This run uses the ASAP7 PDK with modified .lib files. The gates' delay, capacitance and power values were changed, so the results differ from those of the original ASAP7. The other PDK files (.lef, .gds, wire RC) are unchanged.

--- src/rtl/ram_arb_pkg.sv ---
// Shared definitions for the RAM port arbiter: FSM state encoding, default widths
// and the round-robin search used by rr_arbiter.
package ram_arb_pkg;

    localparam int DEF_N_REQ  = 3;
    localparam int DEF_ADDR_W = 8;
    localparam int DEF_DATA_W = 8;
    localparam int DEF_RD_LAT = 1;

    localparam int MAX_REQ   = 8;
    localparam int IDX_MAX_W = 3;

    typedef enum logic [1:0] {
        ST_IDLE   = 2'd0,
        ST_ACCESS = 2'd1,
        ST_WAIT   = 2'd2,
        ST_ACK    = 2'd3
    } arb_state_e;

    typedef struct packed {
        logic                 found;
        logic [IDX_MAX_W-1:0] idx;
    } rr_pick_t;

    // First set bit of req searching from last+1 upward, wrapping at n.
    function automatic rr_pick_t rr_pick(input logic [MAX_REQ-1:0]   req,
                                         input logic [IDX_MAX_W-1:0] last,
                                         input int                   n);
        rr_pick_t             r;
        logic [IDX_MAX_W-1:0] jj;
        r = '0;
        for (int k = 1; k <= MAX_REQ; k++) begin
            jj = IDX_MAX_W'((int'(last) + k) % n);
            if (k <= n && !r.found && req[jj]) begin
                r.found = 1'b1;
                r.idx   = jj;
            end
        end
        return r;
    endfunction

endpackage

--- src/rtl/ram_port_arbiter_if.sv ---
// Requester-side and RAM-side signals of the RAM port arbiter. The arbiter uses
// the slave modport; requesters plus the RAM instance together form the master.
interface ram_port_arbiter_if #(
    parameter int N_REQ  = 3,
    parameter int ADDR_W = 8,
    parameter int DATA_W = 8
);
    logic [N_REQ-1:0]        req;
    logic [N_REQ-1:0]        we;
    logic [N_REQ*ADDR_W-1:0] addr;
    logic [N_REQ*DATA_W-1:0] wdata;
    logic [N_REQ-1:0]        lock;
    logic [N_REQ-1:0]        gnt;
    logic [N_REQ-1:0]        ack;
    logic [DATA_W-1:0]       rdata;
    logic                    ram_en;
    logic                    ram_we;
    logic [ADDR_W-1:0]       ram_addr;
    logic [DATA_W-1:0]       ram_wdata;
    logic [DATA_W-1:0]       ram_rdata;

    modport master (
        output req, we, addr, wdata, lock, ram_rdata,
        input  gnt, ack, rdata, ram_en, ram_we, ram_addr, ram_wdata
    );

    modport slave (
        input  req, we, addr, wdata, lock, ram_rdata,
        output gnt, ack, rdata, ram_en, ram_we, ram_addr, ram_wdata
    );
endinterface

--- src/rtl/ram_port_arbiter_rr.sv ---
// Round-robin picker: combinational search starting after the last served index;
// the pointer register only moves when upd_i is pulsed. Reset gives index 0 top priority.
module rr_arbiter
    import ram_arb_pkg::*;
#(
    parameter int N_REQ = DEF_N_REQ,
    parameter int IDX_W = (N_REQ > 1) ? $clog2(N_REQ) : 1
) (
    input  logic             clk,
    input  logic             reset,
    input  logic [N_REQ-1:0] req_i,
    input  logic             upd_i,
    input  logic [IDX_W-1:0] upd_idx_i,
    output logic             found_o,
    output logic [IDX_W-1:0] win_o
);
    logic [IDX_W-1:0] last_q, last_d;
    rr_pick_t         pick;

    always_comb begin
        pick   = rr_pick(MAX_REQ'(req_i), IDX_MAX_W'(last_q), N_REQ);
        last_d = upd_i ? upd_idx_i : last_q;
    end

    always_ff @(posedge clk) begin
        if (reset) last_q <= IDX_W'(N_REQ - 1);
        else       last_q <= last_d;
    end

    assign found_o = pick.found;
    assign win_o   = IDX_W'(pick.idx);
endmodule

--- src/rtl/ram_port_arbiter.sv ---
// Shares one single-port sync RAM among N_REQ req/ack requesters, round-robin; optional bus lock under ARB_LOCK_EN.
// Latency: req seen in IDLE -> ack two cycles later (three for reads when RAM_RD_LAT=2); one access per 3-4 cycles.
// Backpressure: requesters hold req and operands until ack; requests arriving while busy wait for the next IDLE.
module ram_port_arbiter
    import ram_arb_pkg::*;
#(
    parameter int N_REQ      = DEF_N_REQ,
    parameter int ADDR_W     = DEF_ADDR_W,
    parameter int DATA_W     = DEF_DATA_W,
    parameter int RAM_RD_LAT = DEF_RD_LAT
) (
    input  logic              clk,
    input  logic              reset,
    ram_port_arbiter_if.slave bus
);
    localparam int IDX_W = (N_REQ > 1) ? $clog2(N_REQ) : 1;

    localparam logic [1:0] IDLE   = ST_IDLE;
    localparam logic [1:0] ACCESS = ST_ACCESS;
    localparam logic [1:0] WAIT   = ST_WAIT;
    localparam logic [1:0] ACK    = ST_ACK;

    logic [1:0]        state_q, state_d;
    logic [IDX_W-1:0]  win_q, win_d;
    logic              rd_q, rd_d;
    logic [N_REQ-1:0]  gnt_q, gnt_d, ack_q, ack_d;
    logic              ram_en_q, ram_en_d, ram_we_q, ram_we_d;
    logic [ADDR_W-1:0] ram_addr_q, ram_addr_d, sel_addr;
    logic [DATA_W-1:0] ram_wdata_q, ram_wdata_d, sel_wdata;
    logic [DATA_W-1:0] rdata_q, rdata_d;
    logic              sel_we, rr_found, ptr_upd, lock_hit, lock_win_q;
    logic [IDX_W-1:0]  rr_win, win;

    rr_arbiter #(.N_REQ(N_REQ), .IDX_W(IDX_W)) u_rr (
        .clk       (clk),
        .reset     (reset),
        .req_i     (bus.req),
        .upd_i     (ptr_upd),
        .upd_idx_i (win_q),
        .found_o   (rr_found),
        .win_o     (rr_win)
    );

`ifdef ARB_LOCK_EN
    logic             lock_vld_q, lock_vld_d, lock_win_d;
    logic [IDX_W-1:0] lock_own_q, lock_own_d;

    // A held lock overrides round-robin and leaves the pointer where it was.
    assign lock_hit = lock_vld_q && bus.req[lock_own_q] && bus.lock[lock_own_q];
    assign win      = lock_hit ? lock_own_q : rr_win;

    always_comb begin
        lock_vld_d = lock_vld_q;
        lock_own_d = lock_own_q;
        lock_win_d = lock_win_q;
        if (state_q == IDLE) begin
            lock_vld_d = rr_found && bus.lock[win];
            lock_own_d = win;
            lock_win_d = lock_hit;
        end
    end

    always_ff @(posedge clk) begin
        if (reset) begin
            lock_vld_q <= 1'b0;
            lock_own_q <= '0;
            lock_win_q <= 1'b0;
        end else begin
            lock_vld_q <= lock_vld_d;
            lock_own_q <= lock_own_d;
            lock_win_q <= lock_win_d;
        end
    end
`else
    assign lock_hit   = 1'b0;
    assign lock_win_q = 1'b0;
    assign win        = rr_win;
`endif

    always_comb begin
        sel_we    = 1'b0;
        sel_addr  = '0;
        sel_wdata = '0;
        for (int i = 0; i < N_REQ; i++) begin
            if (win == IDX_W'(i)) begin
                sel_we    = bus.we[i];
                sel_addr  = bus.addr[i*ADDR_W +: ADDR_W];
                sel_wdata = bus.wdata[i*DATA_W +: DATA_W];
            end
        end
    end

    always_comb begin
        state_d     = state_q;
        win_d       = win_q;
        rd_d        = rd_q;
        gnt_d       = gnt_q;
        ack_d       = '0;
        ram_en_d    = 1'b0;
        ram_we_d    = 1'b0;
        ram_addr_d  = ram_addr_q;
        ram_wdata_d = ram_wdata_q;
        rdata_d     = rdata_q;
        case (state_q)
            IDLE: begin
                if (rr_found) begin
                    win_d       = win;
                    rd_d        = !sel_we;
                    gnt_d       = '0;
                    gnt_d[win]  = 1'b1;
                    ram_en_d    = 1'b1;
                    ram_we_d    = sel_we;
                    ram_addr_d  = sel_addr;
                    ram_wdata_d = sel_wdata;
                    state_d     = ACCESS;
                end
            end
            ACCESS: begin
                if (RAM_RD_LAT == 2 && rd_q) begin
                    state_d = WAIT;
                end else begin
                    ack_d[win_q] = 1'b1;
                    state_d      = ACK;
                end
            end
            WAIT: begin
                ack_d[win_q] = 1'b1;
                state_d      = ACK;
            end
            default: begin
                if (rd_q) rdata_d = bus.ram_rdata;
                gnt_d   = '0;
                state_d = IDLE;
            end
        endcase
    end

    assign ptr_upd = (state_q == ACK) && !lock_win_q;

    always_ff @(posedge clk) begin
        if (reset) begin
            state_q     <= IDLE;
            win_q       <= '0;
            rd_q        <= 1'b0;
            gnt_q       <= '0;
            ack_q       <= '0;
            ram_en_q    <= 1'b0;
            ram_we_q    <= 1'b0;
            ram_addr_q  <= '0;
            ram_wdata_q <= '0;
            rdata_q     <= '0;
        end else begin
            state_q     <= state_d;
            win_q       <= win_d;
            rd_q        <= rd_d;
            gnt_q       <= gnt_d;
            ack_q       <= ack_d;
            ram_en_q    <= ram_en_d;
            ram_we_q    <= ram_we_d;
            ram_addr_q  <= ram_addr_d;
            ram_wdata_q <= ram_wdata_d;
            rdata_q     <= rdata_d;
        end
    end

    // Read data arrives from the RAM during the ack cycle, so it is passed straight through then.
    assign bus.rdata     = (state_q == ACK && rd_q) ? bus.ram_rdata : rdata_q;
    assign bus.gnt       = gnt_q;
    assign bus.ack       = ack_q;
    assign bus.ram_en    = ram_en_q;
    assign bus.ram_we    = ram_we_q;
    assign bus.ram_addr  = ram_addr_q;
    assign bus.ram_wdata = ram_wdata_q;
endmodule

--- src/flat_wrapper.sv ---
// flat-port wrapper written by rule: the top's interface ports become plain ports
module ram_port_arbiter_flat import ram_arb_pkg::*;
#(
    parameter int N_REQ      = DEF_N_REQ,
    parameter int ADDR_W     = DEF_ADDR_W,
    parameter int DATA_W     = DEF_DATA_W,
    parameter int RAM_RD_LAT = DEF_RD_LAT
)
  (clk, reset, bus_req, bus_we, bus_addr, bus_wdata, bus_lock, bus_ram_rdata, bus_gnt, bus_ack, bus_rdata, bus_ram_en, bus_ram_we, bus_ram_addr, bus_ram_wdata);
  ram_port_arbiter_if #(.N_REQ(N_REQ), .ADDR_W(ADDR_W), .DATA_W(DATA_W)) bus_i ();
  input  logic clk;
  input  logic reset;
  input wire logic [$bits(bus_i.req)-1:0] bus_req;
  input wire logic [$bits(bus_i.we)-1:0] bus_we;
  input wire logic [$bits(bus_i.addr)-1:0] bus_addr;
  input wire logic [$bits(bus_i.wdata)-1:0] bus_wdata;
  input wire logic [$bits(bus_i.lock)-1:0] bus_lock;
  input wire logic [$bits(bus_i.ram_rdata)-1:0] bus_ram_rdata;
  output wire logic [$bits(bus_i.gnt)-1:0] bus_gnt;
  output wire logic [$bits(bus_i.ack)-1:0] bus_ack;
  output wire logic [$bits(bus_i.rdata)-1:0] bus_rdata;
  output wire logic [$bits(bus_i.ram_en)-1:0] bus_ram_en;
  output wire logic [$bits(bus_i.ram_we)-1:0] bus_ram_we;
  output wire logic [$bits(bus_i.ram_addr)-1:0] bus_ram_addr;
  output wire logic [$bits(bus_i.ram_wdata)-1:0] bus_ram_wdata;
  assign bus_i.req = bus_req;
  assign bus_i.we = bus_we;
  assign bus_i.addr = bus_addr;
  assign bus_i.wdata = bus_wdata;
  assign bus_i.lock = bus_lock;
  assign bus_i.ram_rdata = bus_ram_rdata;
  assign bus_gnt = bus_i.gnt;
  assign bus_ack = bus_i.ack;
  assign bus_rdata = bus_i.rdata;
  assign bus_ram_en = bus_i.ram_en;
  assign bus_ram_we = bus_i.ram_we;
  assign bus_ram_addr = bus_i.ram_addr;
  assign bus_ram_wdata = bus_i.ram_wdata;
  ram_port_arbiter #(.N_REQ(N_REQ), .ADDR_W(ADDR_W), .DATA_W(DATA_W), .RAM_RD_LAT(RAM_RD_LAT)) u_core (.clk(clk), .reset(reset), .bus(bus_i));
endmodule
--- config.mk ---
export PLATFORM = asap7
export DESIGN_NAME = ram_port_arbiter_flat
export DESIGN_NICKNAME = d
export VERILOG_FILES = /design/src/rtl/ram_arb_pkg.sv /design/src/rtl/ram_port_arbiter_if.sv /design/src/rtl/ram_port_arbiter_rr.sv /design/src/rtl/ram_port_arbiter.sv /design/src/flat_wrapper.sv
export SDC_FILE = /design/constraint.sdc
export NUM_CORES = 1
export LEC_CHECK = 0
export BUFFER_PORTS_ARGS = -buffer_cell BUFx2_ASAP7_75t_R
export CAP_MARGIN = 0
export CORE_MARGIN = 1
export CORE_UTILIZATION = 30
export CORNER = WC
export DETAILED_ROUTE_END_ITERATION = 7
export HOLD_SLACK_MARGIN = 2.0
export MAX_ROUTING_LAYER = M5
export PLACE_DENSITY = 0.54
export SLEW_MARGIN = 20
export SYNTH_ARGS = -nofsm -noshare
export SYNTH_HDL_FRONTEND = slang
export SYNTH_HIERARCHICAL = 1
export SYNTH_MINIMUM_KEEP_SIZE = 0
export SYNTH_SLANG_ARGS = --single-unit
export WC_NLDM_LIB_FILES = /design/modified/asap7sc7p5t_AO_RVT_SS_nldm_211120.lib /design/modified/asap7sc7p5t_INVBUF_RVT_SS_nldm_220122.lib /design/modified/asap7sc7p5t_OA_RVT_SS_nldm_211120.lib /design/modified/asap7sc7p5t_SIMPLE_RVT_SS_nldm_211120.lib /design/modified/asap7sc7p5t_SEQ_RVT_SS_nldm_220123.lib
--- constraint.sdc ---
# times in ps, capacitances in fF
create_clock -name clk -period 1280 [get_ports clk]
set_input_delay 192 -clock clk [delete_from_list [all_inputs] [get_ports clk]]
set_output_delay 192 -clock clk [all_outputs]
set_load 2 [all_outputs]
--- asap7_excerpts/config.mk ---
# Excerpt of asap7/config.mk
# A value set with ?= is a default, which the design's own settings replace.
export DONT_USE_CELLS          = *x1p*_ASAP7* *xp*_ASAP7*
export DONT_USE_CELLS          += SDF* ICG*
export MIN_ROUTING_LAYER       ?= M2
export MIN_CLK_ROUTING_LAYER   ?= M4
export MAX_ROUTING_LAYER       ?= M7
--- asap7_excerpts/tech.lef ---
# Excerpt of asap7/lef/asap7_tech_1x_201209.lef
LAYER M2
  TYPE ROUTING ;
  DIRECTION HORIZONTAL ;
  WIDTH 0.018 ;
  PITCH 0.045 0.036 ;
END M2
LAYER M3
  TYPE ROUTING ;
  DIRECTION VERTICAL ;
  PITCH 0.036 ;
  WIDTH 0.018 ;
END M3
LAYER M4
  TYPE ROUTING ;
  DIRECTION HORIZONTAL ;
  PITCH 0.048 ;
  WIDTH 0.024 ;
END M4
LAYER M5
  TYPE ROUTING ;
  DIRECTION VERTICAL ;
  PITCH 0.048 ;
  WIDTH 0.024 ;
END M5
LAYER M6
  TYPE ROUTING ;
  DIRECTION HORIZONTAL ;
  PITCH 0.064 ;
  WIDTH 0.032 ;
END M6
LAYER M7
  TYPE ROUTING ;
  DIRECTION VERTICAL ;
  PITCH 0.064 ;
  WIDTH 0.032 ;
  TYPE ROUTING ;
  DIRECTION VERTICAL ;
END M7
# Excerpt of asap7/lef/asap7sc7p5t_28_R_1x_220121a.lef
SITE asap7sc7p5t
  CLASS CORE ;
  SIZE 0.054 BY 0.270 ;
END asap7sc7p5t
--- asap7_excerpts/setRC.tcl ---
# Excerpt of asap7/setRC.tcl
# kohm/um and fF/um, for estimates until the routed wires are extracted.
set_layer_rc -layer M2 -resistance 4.62311E-02 -capacitance 1.84542E-01
set_layer_rc -layer M3 -resistance 3.63251E-02 -capacitance 1.53955E-01
set_layer_rc -layer M4 -resistance 2.03083E-02 -capacitance 1.89434E-01
set_layer_rc -layer M5 -resistance 1.93005E-02 -capacitance 1.71593E-01
set_layer_rc -layer M6 -resistance 1.18619E-02 -capacitance 1.76146E-01
set_layer_rc -layer M7 -resistance 1.25311E-02 -capacitance 1.47030E-01
set_wire_rc -signal -resistance 3.23151E-02 -capacitance 1.73323E-01
set_wire_rc -clock -resistance 5.13971E-02 -capacitance 1.44549E-01
--- asap7_excerpts/modified/cells.lib ---
/* modified .lib (not the original values) */
/* An excerpt, not the whole library; the values are the modified ones that the flow read. Cells:
   for some kinds of gate, the type with the most total area after synthesis of run 1. Some cells of
   the worst setup path after synthesis of run 1 are included. Some of that path's arcs have their
   delay table, with only the index points near the path's slews and loads. Where several tables fit
   an arc's edges, the slowest sets its delay; tables that set no delay on this path are left out.
   The other tables are samples, cut to their first index points. Units and nominal conditions, the
   same in each file, are given once. Everything else is left out. */
/* /design/modified/asap7sc7p5t_AO_RVT_SS_nldm_211120.lib (modified) */
library (asap7sc7p5t_AO_RVT_SS_nldm_211120) {
  delay_model : table_lookup;
  capacitive_load_unit (1,ff);
  leakage_power_unit : "1pW";
  time_unit : "1ps";
  voltage_unit : "1V";
  nom_voltage : 0.63;
  lu_table_template (delay_template_7x7_x1) {
    variable_1 : input_net_transition;
    variable_2 : total_output_net_capacitance;
  }
  power_lut_template (power_template_7x7_x1) {
    variable_1 : input_transition_time;
    variable_2 : total_output_net_capacitance;
  }
  cell (AO21x1_ASAP7_75t_R) {
    area : 0.08748;
    pin (Y) {
      direction : output;
      function : "(A1 * A2) + (B)";
      timing () {
        related_pin : "B";
        timing_sense : positive_unate;
        timing_type : combinational;
        when : "(!A1 * A2)";
        cell_fall (delay_template_7x7_x1) {
          index_1 ("5, 10");
          index_2 ("0.72, 1.44");
          values ( \
            "24.7222, 28.3834", \
            "25.7196, 29.3707" \
          );
        }
      }
    }
    pin (A1) {
      direction : input;
      capacitance : 0.421895;
    }
    pin (A2) {
      direction : input;
      capacitance : 0.433167;
    }
    pin (B) {
      direction : input;
      capacitance : 0.433896;
    }
  }
  cell (AO221x1_ASAP7_75t_R) {
    area : 0.1458;
    leakage_power () {
      value : 947.117;
    }
    pin (Y) {
      direction : output;
      function : "(A1 * A2) + (B1 * B2) + (C)";
      internal_power () {
        related_pin : "C";
        when : "(!A1 * !A2 * !B1 * !B2)";
        rise_power (power_template_7x7_x1) {
          index_1 ("5, 10, 20");
          index_2 ("0.72, 1.44, 2.88");
          values ( \
            "0.0635116, 0.065703, 0.0676671", \
            "0.062503, 0.0647489, 0.0667868", \
            "0.060171, 0.0620573, 0.064043" \
          );
        }
      }
    }
    pin (A1) {
      direction : input;
      capacitance : 0.358467;
    }
    pin (A2) {
      direction : input;
      capacitance : 0.331828;
    }
    pin (B1) {
      direction : input;
      capacitance : 0.396598;
    }
    pin (B2) {
      direction : input;
      capacitance : 0.36987;
    }
    pin (C) {
      direction : input;
      capacitance : 0.367274;
    }
  }
}
/* /design/modified/asap7sc7p5t_INVBUF_RVT_SS_nldm_220122.lib (modified) */
library (asap7sc7p5t_INVBUF_RVT_SS_nldm_211120) {
  lu_table_template (delay_template_7x7_x1) {
    variable_1 : input_net_transition;
    variable_2 : total_output_net_capacitance;
  }
  cell (BUFx3_ASAP7_75t_R) {
    area : 0.08748;
    leakage_power () {
      value : 1980.19;
    }
    pin (Y) {
      direction : output;
      function : "A";
    }
    pin (A) {
      direction : input;
      capacitance : 0.417272;
    }
  }
  cell (BUFx4f_ASAP7_75t_R) {
    area : 0.11664;
    pin (Y) {
      direction : output;
      function : "A";
      timing () {
        related_pin : "A";
        timing_sense : positive_unate;
        timing_type : combinational;
        cell_fall (delay_template_7x7_x1) {
          index_1 ("5, 10, 20");
          index_2 ("2.88, 5.76, 11.52");
          values ( \
            "25.3659, 29.7708, 37.3521", \
            "26.9944, 31.4138, 38.9934", \
            "30.5177, 34.9304, 42.5095" \
          );
        }
      }
    }
    pin (A) {
      direction : input;
      capacitance : 0.673515;
    }
  }
  cell (INVx1_ASAP7_75t_R) {
    area : 0.04374;
    leakage_power () {
      value : 353.579;
    }
    pin (Y) {
      direction : output;
      function : "!A";
      timing () {
        related_pin : "A";
        timing_sense : negative_unate;
        timing_type : combinational;
        cell_rise (delay_template_7x7_x1) {
          index_1 ("5, 10");
          index_2 ("0.72, 1.44");
          values ( \
            "12.0226, 17.6942", \
            "14.1637, 19.8744" \
          );
        }
      }
    }
    pin (A) {
      direction : input;
      capacitance : 0.596129;
    }
  }
}
/* /design/modified/asap7sc7p5t_OA_RVT_SS_nldm_211120.lib (modified) */
library (asap7sc7p5t_OA_RVT_SS_nldm_211120) {
  lu_table_template (delay_template_7x7_x1) {
    variable_1 : input_net_transition;
    variable_2 : total_output_net_capacitance;
  }
  power_lut_template (power_template_7x7_x1) {
    variable_1 : input_transition_time;
    variable_2 : total_output_net_capacitance;
  }
  cell (OA211x2_ASAP7_75t_R) {
    area : 0.11664;
    leakage_power () {
      value : 920.335;
    }
    pin (Y) {
      direction : output;
      function : "(A1 * B * C) + (A2 * B * C)";
      timing () {
        related_pin : "B";
        timing_sense : positive_unate;
        timing_type : combinational;
        when : "(A1 * A2 * C)";
        cell_fall (delay_template_7x7_x1) {
          index_1 ("10, 20");
          index_2 ("1.44, 2.88");
          values ( \
            "53.2815, 59.3823", \
            "56.4201, 62.5183" \
          );
        }
      }
      internal_power () {
        related_pin : "C";
        when : "(!A1 * A2 * B)";
        rise_power (power_template_7x7_x1) {
          index_1 ("5, 10");
          index_2 ("1.44, 2.88, 5.76");
          values ( \
            "0.178813, 0.183499, 0.190161", \
            "0.177972, 0.182672, 0.189396" \
          );
        }
      }
    }
    pin (A1) {
      direction : input;
      capacitance : 0.466094;
    }
    pin (A2) {
      direction : input;
      capacitance : 0.495845;
    }
    pin (B) {
      direction : input;
      capacitance : 0.37589;
    }
    pin (C) {
      direction : input;
      capacitance : 0.386411;
    }
  }
}
/* /design/modified/asap7sc7p5t_SIMPLE_RVT_SS_nldm_211120.lib (modified) */
library (asap7sc7p5t_SIMPLE_RVT_SS_nldm_211120) {
  lu_table_template (delay_template_7x7_x1) {
    variable_1 : input_net_transition;
    variable_2 : total_output_net_capacitance;
  }
  cell (AND2x2_ASAP7_75t_R) {
    area : 0.08748;
    leakage_power () {
      value : 925.969;
    }
    pin (Y) {
      direction : output;
      function : "(A * B)";
      timing () {
        related_pin : "A";
        timing_sense : positive_unate;
        timing_type : combinational;
        cell_fall (delay_template_7x7_x1) {
          index_1 ("10, 20");
          index_2 ("1.44, 2.88");
          values ( \
            "27.911, 32.13", \
            "31.0641, 35.293" \
          );
        }
      }
    }
    pin (A) {
      direction : input;
      capacitance : 0.438546;
    }
    pin (B) {
      direction : input;
      capacitance : 0.48058;
    }
  }
  cell (NAND2x1_ASAP7_75t_R) {
    area : 0.08748;
    leakage_power () {
      value : 673.134;
    }
    pin (Y) {
      direction : output;
      function : "(!A) + (!B)";
      timing () {
        related_pin : "A";
        timing_sense : negative_unate;
        timing_type : combinational;
        cell_rise (delay_template_7x7_x1) {
          index_1 ("5, 10");
          index_2 ("0.72, 1.44, 2.88");
          values ( \
            "12.8318, 16.9005, 24.8667", \
            "14.2412, 18.345, 26.3441" \
          );
        }
      }
    }
    pin (A) {
      direction : input;
      capacitance : 0.832409;
    }
    pin (B) {
      direction : input;
      capacitance : 0.832;
    }
  }
  cell (NOR2x1_ASAP7_75t_R) {
    area : 0.08748;
    leakage_power () {
      value : 757.417;
    }
    pin (Y) {
      direction : output;
      function : "(!A * !B)";
      timing () {
        related_pin : "A";
        timing_sense : negative_unate;
        timing_type : combinational;
        cell_fall (delay_template_7x7_x1) {
          index_1 ("5, 10");
          index_2 ("0.72, 1.44");
          values ( \
            "9.51049, 12.3466", \
            "10.841, 13.7624" \
          );
        }
      }
    }
    pin (A) {
      direction : input;
      capacitance : 0.695752;
    }
    pin (B) {
      direction : input;
      capacitance : 0.707184;
    }
  }
  cell (OR3x1_ASAP7_75t_R) {
    area : 0.08748;
    leakage_power () {
      value : 660.957;
    }
    pin (Y) {
      direction : output;
      function : "(A) + (B) + (C)";
      timing () {
        related_pin : "C";
        timing_sense : positive_unate;
        timing_type : combinational;
        cell_fall (delay_template_7x7_x1) {
          index_1 ("10, 20, 40");
          index_2 ("0.72, 1.44");
          values ( \
            "39.8549, 44.8314", \
            "41.6608, 46.6297", \
            "44.9654, 49.9283" \
          );
        }
      }
    }
    pin (A) {
      direction : input;
      capacitance : 0.560163;
    }
    pin (B) {
      direction : input;
      capacitance : 0.521121;
    }
    pin (C) {
      direction : input;
      capacitance : 0.521652;
    }
  }
  cell (XOR2x2_ASAP7_75t_R) {
    area : 0.16038;
    leakage_power () {
      value : 1810.34;
    }
    pin (Y) {
      direction : output;
      function : "(A * !B) + (!A * B)";
      timing () {
        related_pin : "A";
        timing_sense : positive_unate;
        timing_type : combinational;
        when : "!B";
        cell_rise (delay_template_7x7_x1) {
          index_1 ("5, 10");
          index_2 ("1.44, 2.88, 5.76");
          values ( \
            "39.8478, 47.2131, 59.9033", \
            "41.6049, 48.9544, 61.6357" \
          );
        }
      }
    }
    pin (A) {
      direction : input;
      capacitance : 0.610024;
    }
    pin (B) {
      direction : input;
      capacitance : 0.648832;
    }
  }
}
/* /design/modified/asap7sc7p5t_SEQ_RVT_SS_nldm_220123.lib (modified) */
library (asap7sc7p5t_SEQ_RVT_SS_nldm_220123) {
  lu_table_template (delay_template_7x7) {
    variable_1 : input_net_transition;
    variable_2 : total_output_net_capacitance;
  }
  power_lut_template (passive_power_template_7x1) {
    variable_1 : input_transition_time;
  }
  cell (DFFHQNx1_ASAP7_75t_R) {
    area : 0.2916;
    leakage_power () {
      value : 1857.46;
    }
    pin (QN) {
      direction : output;
      function : "IQN";
      timing () {
        related_pin : "CLK";
        timing_sense : non_unate;
        timing_type : rising_edge;
        cell_rise (delay_template_7x7) {
          index_1 ("5, 10");
          index_2 ("0.72, 1.44, 2.88");
          values ( \
            "73.0271, 81.1268, 94.3896", \
            "74.9425, 83.0367, 96.3058" \
          );
        }
      }
    }
    pin (CLK) {
      direction : input;
      capacitance : 0.361777;
      internal_power () {
        when : "(!D * !QN)";
        fall_power (passive_power_template_7x1) {
          index_1 ("5, 10, 20");
          values ( \
            "0.604745, 0.601927, 0.596437" \
          );
        }
      }
    }
    pin (D) {
      direction : input;
      capacitance : 0.425028;
    }
    ff (IQN,IQNN) {
      clocked_on : "CLK";
      next_state : "!D";
    }
  }
}
# results with the modified .lib
; ---- Word-level counts from Yosys, hierarchy flattened
; Cells that the tools add are included.
[op_classes]
eq_ne = 6
n_bitwise = 4
n_reduce_logical = 18
order_cmp = 7
n_div = 3
addsub = 3
n_mux = 28
[op_table]
columns = op, count
row1 = remainder unit 32 x 3 -> 32 bit (second input constant), 3
row2 = two-way mux 8 bit, 7
row3 = < comparator 3 x 4 -> 1 bit (second input constant), 3
row4 = two-way mux 4 bit, 3
row5 = binary-select mux 1 bit (select 3 bit), 3
row6 = two-way mux 1 bit, 9
row7 = adder 2 x 2 -> 3 bit (second input constant), 2
row8 = equality test 2 bit (second input constant), 3
row9 = < comparator 2 x 3 -> 1 bit (second input constant), 2
row10 = case mux 3 bit (2 select lines), 1
row11 = AND reduction 2 bit, 3
row12 = OR reduction 2 bit, 3
row13 = OR reduction 3 bit, 2
row14 = logical AND 1 bit, 5
row15 = demux 1 bit (select 2 bit), 2
row16 = equality test 2 x 1 -> 1 bit (second input constant), 2
row17 = >= comparator 2 x 1 -> 1 bit (second input constant), 2
row18 = logical NOT 2 bit, 2
row19 = inverter 1 bit, 4
row20 = case mux 2 bit (2 select lines), 1
row21 = adder 2 x 1 -> 3 bit (second input constant), 1
row22 = logical NOT 1 bit, 3
row23 = two-way mux 3 bit, 1
row24 = two-way mux 2 bit, 1
row25 = != test 2 bit (second input constant), 1
[word_totals]
word_cells = 80
inputBits = 67
output_inout_bits = 32
regBits = 39

; ---- Depth between registers and ports, before layout
; Gate-level depths: netlist of run 1.
[logic_depth]
depth_word = 17
mapped_depth = 10
mapped_depth_nobuf = 7

; ---- Modules after synthesis
; The synthesis of run 1 kept the hierarchy.
[by_module_without_submodules]
columns = mod, area_per_inst_um2, seq_area_each_um2, cells_each, instances
row1 = ram_port_arbiter, 27.600, 10.789, 219, 1
row2 = rr_arbiter, 2.318, 0.583, 20, 1

; ---- Least setup slack after synthesis of run 1
; OpenSTA, ideal clock, no wires.
[synth_path]
path_type = input port to flip-flop
startpoint = input bus_req[2]
endpoint = register u_core.ram_wdata_q[0] (netlist: u_core/bus.ram_wdata[0])
path_slack_ps = 763.8
cell_stages = 10
t_arrival_ps = 507.6
setup_time_ps = 8.6
required_time_ps = 1271.4
n_path_buf = 3
cell_sequence = NOR2x1 > OR3x1 > OA211x2 > BUFx6f > BUFx4f > AND2x2 > AO21x1 > AO221x1 > OA211x2 > BUFx3
[synth_between]
elab_chain_len = 13
elab_cells_between_ends = 20
cone_classes = eq/ne (2) / mux (12) / reduce/logical (6)
[synth_lines]
columns = element, line_no
row1 = from (decl), flat_wrapper.sv:13  ; input wire logic [$bits(bus_i.req)-1:0] bus_req;
row2 = binary-select mux 1 bit (select 3 bit), ram_arb_pkg.sv:34  ; if (k <= n && !r.found && req[jj]) begin
row3 = two-way mux 1 bit (implied by the code), ram_arb_pkg.sv:34
row4 = two-way mux 4 bit, ram_arb_pkg.sv:34
row5 = logical NOT 1 bit, ram_arb_pkg.sv:34
row6 = logical AND 1 bit, ram_arb_pkg.sv:34
row7 = two-way mux 4 bit, ram_arb_pkg.sv:34
row8 = logical NOT 1 bit, ram_arb_pkg.sv:34
row9 = logical AND 1 bit, ram_arb_pkg.sv:34
row10 = two-way mux 4 bit (*), ram_arb_pkg.sv:34
row11 = net u_core.rr_win[0], ram_port_arbiter.sv:32  ; logic [IDX_W-1:0] rr_win, win;
row12 = logical NOT 2 bit, ram_port_arbiter.sv:85  ; if (win == IDX_W'(i)) begin
row13 = two-way mux 8 bit (2 in series), ram_port_arbiter.sv:85
row14 = two-way mux 8 bit (*), ram_port_arbiter.sv:85
row15 = to (signal assigned), ram_port_arbiter.sv:161  ; ram_wdata_q <= ram_wdata_d;
row16 = to (decl), ram_port_arbiter.sv:29  ; logic [DATA_W-1:0] ram_wdata_q, ram_wdata_d, sel_wdata;
; The timed path passes the listed nets; every way through them passes the cells marked *. The select of a mux whose other input is x is not followed.
; A chain may end at the register's enable or synchronous reset.

; ---- Final worst setup path of run 1
[layout_path]
startpoint = register u_core.state_q[0]
endpoint = output bus_rdata[1]
[layout_between]
elab_chain_len = 3
[layout_lines]
columns = element, line_no
row1 = from (decl), ram_port_arbiter.sv:23  ; logic [1:0] state_q, state_d;
row2 = from (signal assigned), ram_port_arbiter.sv:153  ; state_q <= state_d;
row3 = equality test 2 bit, ram_port_arbiter.sv:167  ; assign bus.rdata = (state_q == ACK && rd_q) ? bus.ram_rdata : rdata_q;
row4 = logical AND 1 bit, ram_port_arbiter.sv:167
row5 = two-way mux 8 bit, ram_port_arbiter.sv:167
row6 = to (decl), flat_wrapper.sv:21  ; output wire logic [$bits(bus_i.rdata)-1:0] bus_rdata;
; Every way passes these cells.

; ---- The excerpt's cells in the synthesized netlist of run 1
[synth_cells_by_type]
columns = lib_cell, count, total_area_um2
row1 = DFFHQNx1, 39, 11.372
row2 = AO221x1, 16, 2.333
row3 = OA211x2, 20, 2.333
row4 = AND2x2, 22, 1.925
row5 = AO21x1, 17, 1.487
row6 = BUFx3, 15, 1.312
row7 = INVx1, 30, 1.312
row8 = NAND2x1, 14, 1.225
row9 = OR3x1, 12, 1.050
row10 = NOR2x1, 5, 0.437
row11 = XOR2x2, 1, 0.160
row12 = BUFx4f, 1, 0.117
row13 = other types (10), 47, 4.855
row14 = total, 239, 29.918

; ---- Slew, load and delay along the worst setup path after synthesis of run 1
; OpenSTA, ideal clock, no wires.
[synth_path_start]
path_type = input port to flip-flop
port_arrival_ps = 192.0
[synth_path_arcs]
columns = lib_cell, pins, edge_in_out, input_slew_ps, fanout, output_load_fF, arc_delay_ps
row1 = NOR2x1, A -> Y, rise -> fall, 0.0, 1, 0.52, 7.4
row2 = OR3x1, C -> Y, fall -> fall, 10.0, 1, 0.37, 37.4
row3 = OA211x2, B -> Y, fall -> fall, 13.8, 1, 0.79, 51.8
row4 = BUFx6f, A -> Y, fall -> fall, 20.8, 6, 3.53, 28.9
row5 = BUFx4f, A -> Y, fall -> fall, 13.0, 10, 4.71, 30.8
row6 = AND2x2, A -> Y, fall -> fall, 18.5, 1, 0.43, 27.6
row7 = AO21x1, B -> Y, fall -> fall, 9.5, 1, 0.40, 24.0
row8 = AO221x1, B1 -> Y, fall -> fall, 9.7, 1, 0.37, 31.4
row9 = OA211x2, B -> Y, fall -> fall, 12.4, 1, 0.42, 49.7
row10 = BUFx3, A -> Y, fall -> fall, 18.9, 1, 0.42, 26.5
[synth_path_end]
t_arrival_ps = 507.6
required_time_ps = 1271.4
path_slack_ps = 763.8

# results with the modified .lib
==> results of run 1 <==
==> how the worst max path moves through the flow <==
stage | startpoint | end | slack, ps
6_report | u_core/state_q[0] | bus_rdata[1] | 686
5_1_grt | u_core/state_q[1] | bus_rdata[5] | 661
4_1_cts | u_core/state_q[1] | bus_rdata[1] | 680
3_5_place_dp | bus_req[0] | u_core/bus.ram_addr[7] | 678
3_3_place_gp | bus_req[0] | u_core/bus.ram_addr[1] | 680
2_1_floorplan | bus_req[2] | u_core/bus.ram_wdata[0] | 764
==> power groups by stage <==
stage / Sequential (mW) / Combinational (mW) / Clock, mW
floorplan: 0.0463 / 0.0168 / 0
global placement: 0.0467 / 0.0195 / 0
detailed placement: 0.0467 / 0.0196 / 0
CTS: 0.0451 / 0.0197 / 0.0115
global route: 0.0453 / 0.0211 / 0.0123
finish: 0.0451 / 0.0198 / 0.0111
==> state kept, by name, summed over array words and instances (netlist names), 2 cells and up <==
signal                flops
u_core/bus.ack            3
u_core/bus.gnt            3
u_core/bus.ram_addr       8
u_core/bus.ram_wdata      8
u_core/rdata_q            8
u_core/state_q            2
u_core/u_rr/last_q        2
u_core/win_q              2
==> cells in the final DEF (no fill, tap or decap) <==
master,n
AND2x4,3
AND2x2,22
INVx1,30
AO21x1,17
AOI21x1,4
AND3x1,6
BUFx4,1
BUFx6f,2
NAND2x1,14
OAI21x1,1
INVx2,2
DFFHQNx1,39
OR3x1,12
NAND3x1,1
OA21x2,10
XOR2x2,1
BUFx2,100
NOR2x1,5
OA211x2,20
AO221x1,16
==> area by class of cell <==
| class | instances | area (um2) | share of cell area |
|---|---|---|---|
| multi-input combinational | 132 | 13.68 | 0.3772 |
| sequential | 39 | 11.37 | 0.3136 |
| timing repair buffer | 97 | 7.217 | 0.1990 |
| tap | 72 | 2.100 | 0.05790 |
| inverter | 32 | 1.429 | 0.03940 |
| clock buffer | 6 | 0.4666 | 0.01287 |
==> cells in the mapped netlist, types with 4 or more instances <==
cell,number
AND2x2,22
AND3x1,6
AO21x1,17
AO221x1,16
AOI21x1,4
BUFx2,14
BUFx3,15
BUFx6f,5
DFFHQNx1,39
INVx1,30
NAND2x1,14
NOR2x1,5
OA211x2,20
OA21x2,10
OR3x1,12
==> routing by layer <==
metal | track usage | part of all wire | vias to the layer above
M3 | 0.1001 | 0.42 | 131
M4 | 0.01575 | 0.057 | 79
M6 | - | 0 | 0
M2 | 0.1190 | 0.41 | 1158
M1 | - | - | 921
M5 | 0.04153 | 0.12 | 0
M7 | - | 0 | -
==> per-stage QoR <==
step / hold slack, ps / power, mW
6_report: 87.74 / 0.07602
5_1_grt: 92.39 / 0.07866
4_1_cts: 88.61 / 0.07626
3_5_place_dp: 88.75 / 0.06630
3_3_place_gp: 88.52 / 0.06621
2_1_floorplan: 85.78 / 0.06311
==> logic make-up after synthesis <==
| family | Yosys count | synth area share |
|---|---|---|
| AO/OA/AOI/OAI | 68 | 0.2593 |
| buffers and inverters | 68 | 0.1628 |
| AND/OR/NAND/NOR | 63 | 0.1925 |
| flip-flops | 39 | 0.3801 |
| XOR/XNOR | 1 | 0.005361 |
==> flow_metrics.tcl, run 1 <==
set metrics [dict create \
    hold_buffers 0 \
    ant_nets 0 \
    tightest_slew_ps 179.7 \
    clkPwrFrac 0.147 \
    rows 36 \
    synth_seq_cells 39 \
    yosysUniqueCellTypes 22 \
    vdd_drop_max_v 0.0004854 \
    tritoncts "built" \
    port_buffers 95 \
    end_kind "primary output" \
    overflow 0 \
    path_buf_inv 1 \
    vias_per_cell 6.056 \
    core-area_um2 96.58 \
    synth_top_area_share 0.3801 \
    cts.htree.levels 2 \
    cap_viol_max_count 0 \
    cts_buffers 5 \
    worst_slack_ps 685.6 \
    first_iter_violations 53 \
    whs_path_depth 1 \
    cp_data_required_time_ps 1088 \
    pwr-share-seq 0.593 \
    io_pins 99 \
    p_comb_frac 0.260 \
    skew_ps 6.263 \
    fin_cells 378 \
    slew_violations 0 \
    dp.cells 370 \
    drt_wl_total_um 662 \
    nFillCells 529 \
    postCtsSetupBuffers 0 \
    fin_crit_sh 0.4644 \
    ff2ff_path_depth 6 \
    rsz0062_at_grt "false" \
    crit_chain "OR3x1 > NAND2x1 > OA21x2 > BUFx2" \
    syn_area_per_cell_um2 0.1252 \
    path_delay_family "simple AND/OR/NAND/NOR gates" \
    grt_usage 0.07260 \
    start_kind "flop" \
    finalSetupViolations 0 \
    start_util 0.3098 \
    holdPathEnd "u_core/bus.ack[1]" \
    p_sw_frac 0.2266 \
    synthTopCellsByArea "DFFHQNx1 38%, AO221x1 7.8%, OA211x2 7.8%" \
    synthCells 239 \
    clock_path_buffers 2 \
    vias 2289 \
    yosysWarnings 34 \
    fin_util 0.3755 \
    grt_max_degree 29 \
    place_congestion 0.5415 \
    max_freq_mhz 1682 \
    cts-resized-gates 0 \
    r2r-start "u_core/u_rr/last_q[0]" \
    routedWlPerCell_um 1.751 \
    postPlaceCellArea_um2 35.50 \
    place_hpwl_um 507 \
    wl_m3_um 276 \
    syn_nets 306 \
    syn-cell-area_um2 29.92 \
    fin_tns_setup_ps 0 \
    die_y_um 11.99 \
    cts_root_buf "BUFx2" \
    period_needed_ps 594.4 \
    wl_m4_um 38 \
    r2r_end "u_core/bus.ram_addr[6]" \
    cp.depth 4 \
    grt_pass1_vias 2193 \
    pre_cts_ws_ps 677.9 \
    crit_arrival_ps 402 \
    hold_start "u_core/win_q[1]" \
    slowest_stage "DFFHQNx1" \
    p_leak_nw 256.0 \
    maxSlewHeadroom 0.4383 \
    syn2layout_area_growth_pct 21.20 \
    antenna_cells 0 \
    hold_viol 0 \
    drc_errors 0 \
    finish.instance_area_um2 36.26 \
    die-area_um2 143.7 \
    cts.sinks 39 \
    grt_pass1_wl_mm 1.032 \
    wl_m2_um 269 \
    r2r_slack_ps 796 \
    p_int_uw 58.54 \
    worst-setup-path-type "flop to primary output" \
    status "finished clean" \
    nets 374 \
    die_x_um 11.99 \
    synthFlopType "DFFHQNx1" \
    drt_first_pass_iters 2 \
    cts.clk_slew.worst_paths_ps 44 \
    cpPeakStageDelay_ps 120 \
    p_per_area_nw_per_um2 2097 \
    switching_power_uw 17.22 \
    hp-class "flop to flop" \
    drive_gt1_frac 0.5261 \
    clk_latency_ps 68 \
    synthArstFlopShare 0 \
    cp_max_fo 16 \
    ys_seq_area_frac 0.3801 \
    synth_area_leader_cell "DFFHQNx1" \
]
(Power assumes the default switching activity.)
==> run 2: changes to the inputs <==
--- a/config.mk
+++ b/config.mk
@@ -13,7 +13,7 @@
 export DETAILED_ROUTE_END_ITERATION = 7
 export HOLD_SLACK_MARGIN = 2.0
 export MAX_ROUTING_LAYER = M5
-export PLACE_DENSITY = 0.54
+export PLACE_DENSITY = 0.56
 export SLEW_MARGIN = 20
 export SYNTH_ARGS = -nofsm -noshare
 export SYNTH_HDL_FRONTEND = slang
==> constraint.sdc (replaced) <==
# times in ps, capacitances in fF
create_clock -name clk -period 479 [get_ports clk]
set_input_delay 71.85 -clock clk [delete_from_list [all_inputs] [get_ports clk]]
set_output_delay 71.85 -clock clk [all_outputs]
set_load 2 [all_outputs]
# results with the modified .lib
==> flow_metrics.tcl, run 2 (synthesized netlist as in run 1, its figures left out) <==
set metrics [dict create \
    place_congestion 0.5473 \
    crit_end "bus_rdata[0]" \
    cts.sinks 39 \
    postCtsSetupBuffers 0 \
    clk_latency_ps 70 \
    syn2layout_area_growth_pct 22.76 \
    postPlaceCellArea_um2 36.09 \
    ff2ff_path_depth 8 \
    path_buf_inv 1 \
    routedWlPerCell_um 1.809 \
    grt_pass1_wl_mm 1.083 \
    grt_max_degree 29 \
    port_buffers 95 \
    cts.clk_slew.worst_paths_ps 48 \
    rows 36 \
    fin_tns_setup_ps 0 \
    status "finished clean" \
    vdd_drop_max_v 0.001468 \
    end_kind "primary output" \
    crit_chain "OR3x2 > NAND2x1 > OA21x2 > BUFx2" \
    max_freq_mhz 2211 \
    die-area_um2 143.7 \
    p_per_area_nw_per_um2 5662 \
    hold_viol 0 \
    tritoncts "built" \
    cp-startpoint "u_core/state_q[0]" \
    cts_root_buf "BUFx2" \
    drive_gt1_frac 0.5355 \
    p_leak_nw 263.0 \
    cpPeakStageDelay_ps 122 \
    worst-setup-path-type "flop to primary output" \
    nets 376 \
    mostFrequentLayoutCell "BUFx2" \
    cp.depth 4 \
    place_hpwl_um 516.3 \
    fin_crit_sh 0.9442 \
    first_iter_violations 79 \
    hp-class "input pin to flop" \
    start_util 0.3098 \
    vias 2248 \
    die_x_um 11.99 \
    cts.htree.levels 2 \
    period_needed_ps 452.2 \
    r2r_end "u_core/bus.ram_addr[7]" \
    start_kind "flop" \
    io_pins 99 \
    clock_path_buffers 2 \
    maxSlewHeadroom 0.4771 \
    path_delay_family "flip-flops" \
    drc_errors 0 \
    ant_nets 0 \
    die_y_um 11.99 \
    drt_first_pass_iters 4 \
    cap_viol_max_count 0 \
    slew_violations 0 \
    drt_wl_total_um 691 \
    tightest_slew_ps 167.3 \
    worst_slack_ps 26.75 \
    fin_util 0.3803 \
    final_cell_mix "100 x BUFx2, 39 x DFFHQNx1, 30 x INVx1" \
    cts_buffers 5 \
    cp_data_required_time_ps 407 \
    grt_usage 0.07626 \
    crit_arrival_ps 380 \
    finish.instance_area_um2 36.73 \
    antenna_cells 0 \
    rsz0062_at_grt "false" \
    finalSetupViolations 0 \
    r2r-start "u_core/u_rr/last_q[1]" \
    vias_per_cell 5.885 \
    cp_max_fo 16 \
    skew_ps 7.205 \
    overflow 0 \
    grt_pass1_vias 2268 \
    slowest_stage "DFFHQNx1" \
    core-area_um2 96.58 \
    pre_cts_ws_ps 69.00 \
    r2r_slack_ps 57 \
    hold_buffers 0 \
]
## run 2: worst min-delay path by stage
stage                    startpoint  slack (ps)                    end  depth (start not counted)
global placement    u_core/win_q[1]          88      u_core/bus.ack[0]                          1
floorplan                     reset          63  u_core/u_rr/last_q[0]                          1
CTS                           reset          20      u_core/bus.gnt[1]                          2
detailed placement  u_core/win_q[1]          88      u_core/bus.ack[0]                          1
finish                        reset          22      u_core/bus.gnt[1]                          2
global route                  reset          18      u_core/bus.gnt[1]                          2
## run 2: stage by stage
stage               hold WS, ps  cells  power [mW]
floorplan                 63.05    239      0.1683
global placement          87.88    374      0.1782
detailed placement        88.24    374      0.1785
CTS                       20.41    382      0.2102
global route              17.89    382      0.2152
finish                    22.49    382      0.2079
## run 2: repair_timing
| item | CTS | global route |
|---|---|---|
| endpoints found under the hold margin | 0 | 0 |
| setup endpoints to repair | 8 | 0 |
| gates resized for setup | 1 | 0 |
## run 2: layer usage
layer  vias up  GRT usage  wire length (um)
M1         927          -                 -
M2        1117     0.1392               305
M3         147    0.09846               277
M4          57    0.02009                52
M5           0    0.03283                55
M6           0          -                 0
M7           -          -                 0
## run 2: power breakdown
part / total [mW] / leakage (nW) / internal (mW) / switching [mW]
registers: 0.120 / 62.8 / 0.117 / 0.00342
logic: 0.0533 / 194 / 0.0289 / 0.0242
clock network: 0.0343 / 5.96 / 0.0140 / 0.0203
total: 0.208 / 263 / 0.160 / 0.0479
## run 2: worst register-to-register path, stage delays in order, from the launching register on
cell and delay, ps:
DFFHQNx1 109, INVx1 26, OR3x1 39, OA211x2 58, BUFx6f 37, NOR2x1 42
AO21x1 31, AO221x1 21, OA211x2 37
## run 2: layout make-up
type,instances,area (um2)
Fill cell,520,59.85
Multi-Input combinational cell,132,13.69
Clock inverter,1,0.05832
Sequential cell,39,11.37
Clock buffer,7,0.5686
Timing Repair Buffer,99,7.509
Inverter,32,1.429
Tap cell,72,2.100
==> run 3: changes to the inputs <==
--- a/config.mk
+++ b/config.mk
@@ -5,15 +5,16 @@
 export SDC_FILE = /design/constraint.sdc
 export NUM_CORES = 1
 export LEC_CHECK = 0
+export ABC_CLOCK_PERIOD_IN_PS = 479
 export BUFFER_PORTS_ARGS = -buffer_cell BUFx2_ASAP7_75t_R
 export CAP_MARGIN = 0
 export CORE_MARGIN = 1
-export CORE_UTILIZATION = 30
+export CORE_UTILIZATION = 44
 export CORNER = WC
 export DETAILED_ROUTE_END_ITERATION = 7
 export HOLD_SLACK_MARGIN = 2.0
 export MAX_ROUTING_LAYER = M5
-export PLACE_DENSITY = 0.56
+export PLACE_DENSITY = 0.76
 export SLEW_MARGIN = 20
 export SYNTH_ARGS = -nofsm -noshare
 export SYNTH_HDL_FRONTEND = slang
# results with the modified .lib
==> flow_metrics.tcl, run 3 (synthesized netlist as in run 1, its figures left out) <==
set metrics [dict create \
    routedWlPerCell_um 1.656 \
    p_leak_nw 260.9 \
    drive_gt1_frac 0.5340 \
    cts.htree.levels 2 \
    crit_arrival_ps 380 \
    wl_m3_um 243 \
    rsz0062_at_grt "false" \
    cts.sinks 39 \
    worst-setup-path-type "flop to primary output" \
    cts_root_buf "BUFx2" \
    final_cell_mix "100 x BUFx2, 39 x DFFHQNx1, 30 x INVx1" \
    overflow 0 \
    rows 30 \
    cts.clk_slew.worst_paths_ps 45 \
    clk_latency_ps 68 \
    vias 2242 \
    slew_violations 0 \
    vias_per_cell 6.076 \
    vdd_drop_max_v 0.001393 \
    max_freq_mhz 2213 \
    grt_usage 0.09482 \
    wl_m4_um 54 \
    mostFrequentLayoutCell "BUFx2" \
    hold_buffers 0 \
    die_y_um 10.25 \
    hold_viol 0 \
    finalSetupViolations 0 \
    period_needed_ps 451.9 \
    tightest_slew_ps 162.3 \
    cp_data_required_time_ps 407 \
    drt_wl_total_um 611 \
    place_congestion 0.5258 \
    start_util 0.4500 \
    hp-class "input pin to flop" \
    end_kind "primary output" \
    postCtsSetupBuffers 0 \
    fin_tns_setup_ps 0 \
    grt_pass1_vias 2254 \
    port_buffers 95 \
    status "finished clean" \
    nets 375 \
    grt_pass1_wl_um 957 \
    cap_viol_max_count 0 \
    antenna_cells 0 \
    p_per_area_nw_per_um2 5698 \
    dp.cells 361 \
    io_pins 99 \
    core-area_um2 66.48 \
    start_kind "flop" \
    syn2layout_area_growth_pct 21.10 \
    nFillCells 389 \
    fin_crit_sh 0.9434 \
    ant_nets 0 \
    fin_cells 369 \
    grt_max_degree 29 \
    cts_buffers 5 \
    die_x_um 10.25 \
    drt_first_pass_iters 4 \
    maxSlewHeadroom 0.4929 \
    cp_max_fo 16 \
    tritoncts "built" \
    first_iter_violations 81 \
    clock_path_buffers 2 \
    top_layer_used "M5" \
    die-area_um2 105.0 \
    wl_m2_um 241 \
    skew_ps 5.202 \
    place_hpwl_um 467.7 \
    drc_errors 0 \
]
[run 3: changes by cell type in the layout (fill, tap and decap cells not counted)]
cell	delta
BUFx6f	-1
[run 3: where the power goes]
part / switching [mW] / total (mW) / internal, mW / leakage, nW
Clock: 0.0196 / 0.0336 / 0.0140 / 5.96
Combinational: 0.0237 / 0.0524 / 0.0285 / 192
Sequential: 0.00342 / 0.120 / 0.117 / 62.8
[run 3: layout make-up]
cell class	count	area, um2	area share
clock buffers	7	0.5686	0.01569
inverters	32	1.429	0.03944
well taps	60	1.750	0.04829
repair buffers	98	7.363	0.2032
flip-flops and latches	39	11.37	0.3139
multi-input cells	132	13.69	0.3779
clock inverters	1	0.05832	0.001610
[run 3: metal layers]
metal / vias up / global-route usage
M5: 0 / 0.04796
M2: 1115 / 0.1593
M6: 0 / -
M4: 62 / 0.02684
M1: 925 / -
M7: - / -
M3: 140 / 0.1269
[run 3: metrics by stage]
| stage | hold slack (ps) | setup slack [ps] | cell area (um2) | util | power (mW) |
|---|---|---|---|---|---|
| 2_1_floorplan | 63.05 | 53.87 | 29.92 | - | 0.1683 |
| 3_3_place_gp | 87.15 | 59.65 | 35.59 | 0.5353 | 0.1768 |
| 3_5_place_dp | 88.44 | 55.59 | 35.59 | 0.5353 | 0.1773 |
| 4_1_cts | 21.24 | 18.58 | 36.23 | 0.5450 | 0.2079 |
| 5_1_grt | 17.70 | 0.8137 | 36.23 | 0.5450 | 0.2132 |
| 6_report | 24.75 | 27.12 | 36.23 | 0.5450 | 0.2065 |
[run 3: final timing paths]
check | cells past startpoint | slack, ps | from | end
max | 4 | 27 | u_core/state_q[1] | bus_rdata[0]
min | 2 | 25 | reset | u_core/bus.gnt[2]
max reg2reg | 7 | 49 | u_core/u_rr/last_q[1] | u_core/bus.ram_addr[3]
min reg2reg | 1 | 88 | u_core/win_q[1] | u_core/bus.ack[0]
[run 3: repair_timing]
item	in CTS	in global routing
setup endpoints to repair	8	0
hold endpoints to repair	0	0
resized for setup	1	0
[run 3: worst max-delay path, cell delays in order, from the launching register on]
cell and delay, ps:
DFFHQNx1 121, OR3x2 94, NAND2x1 26, OA21x2 37, BUFx2 32
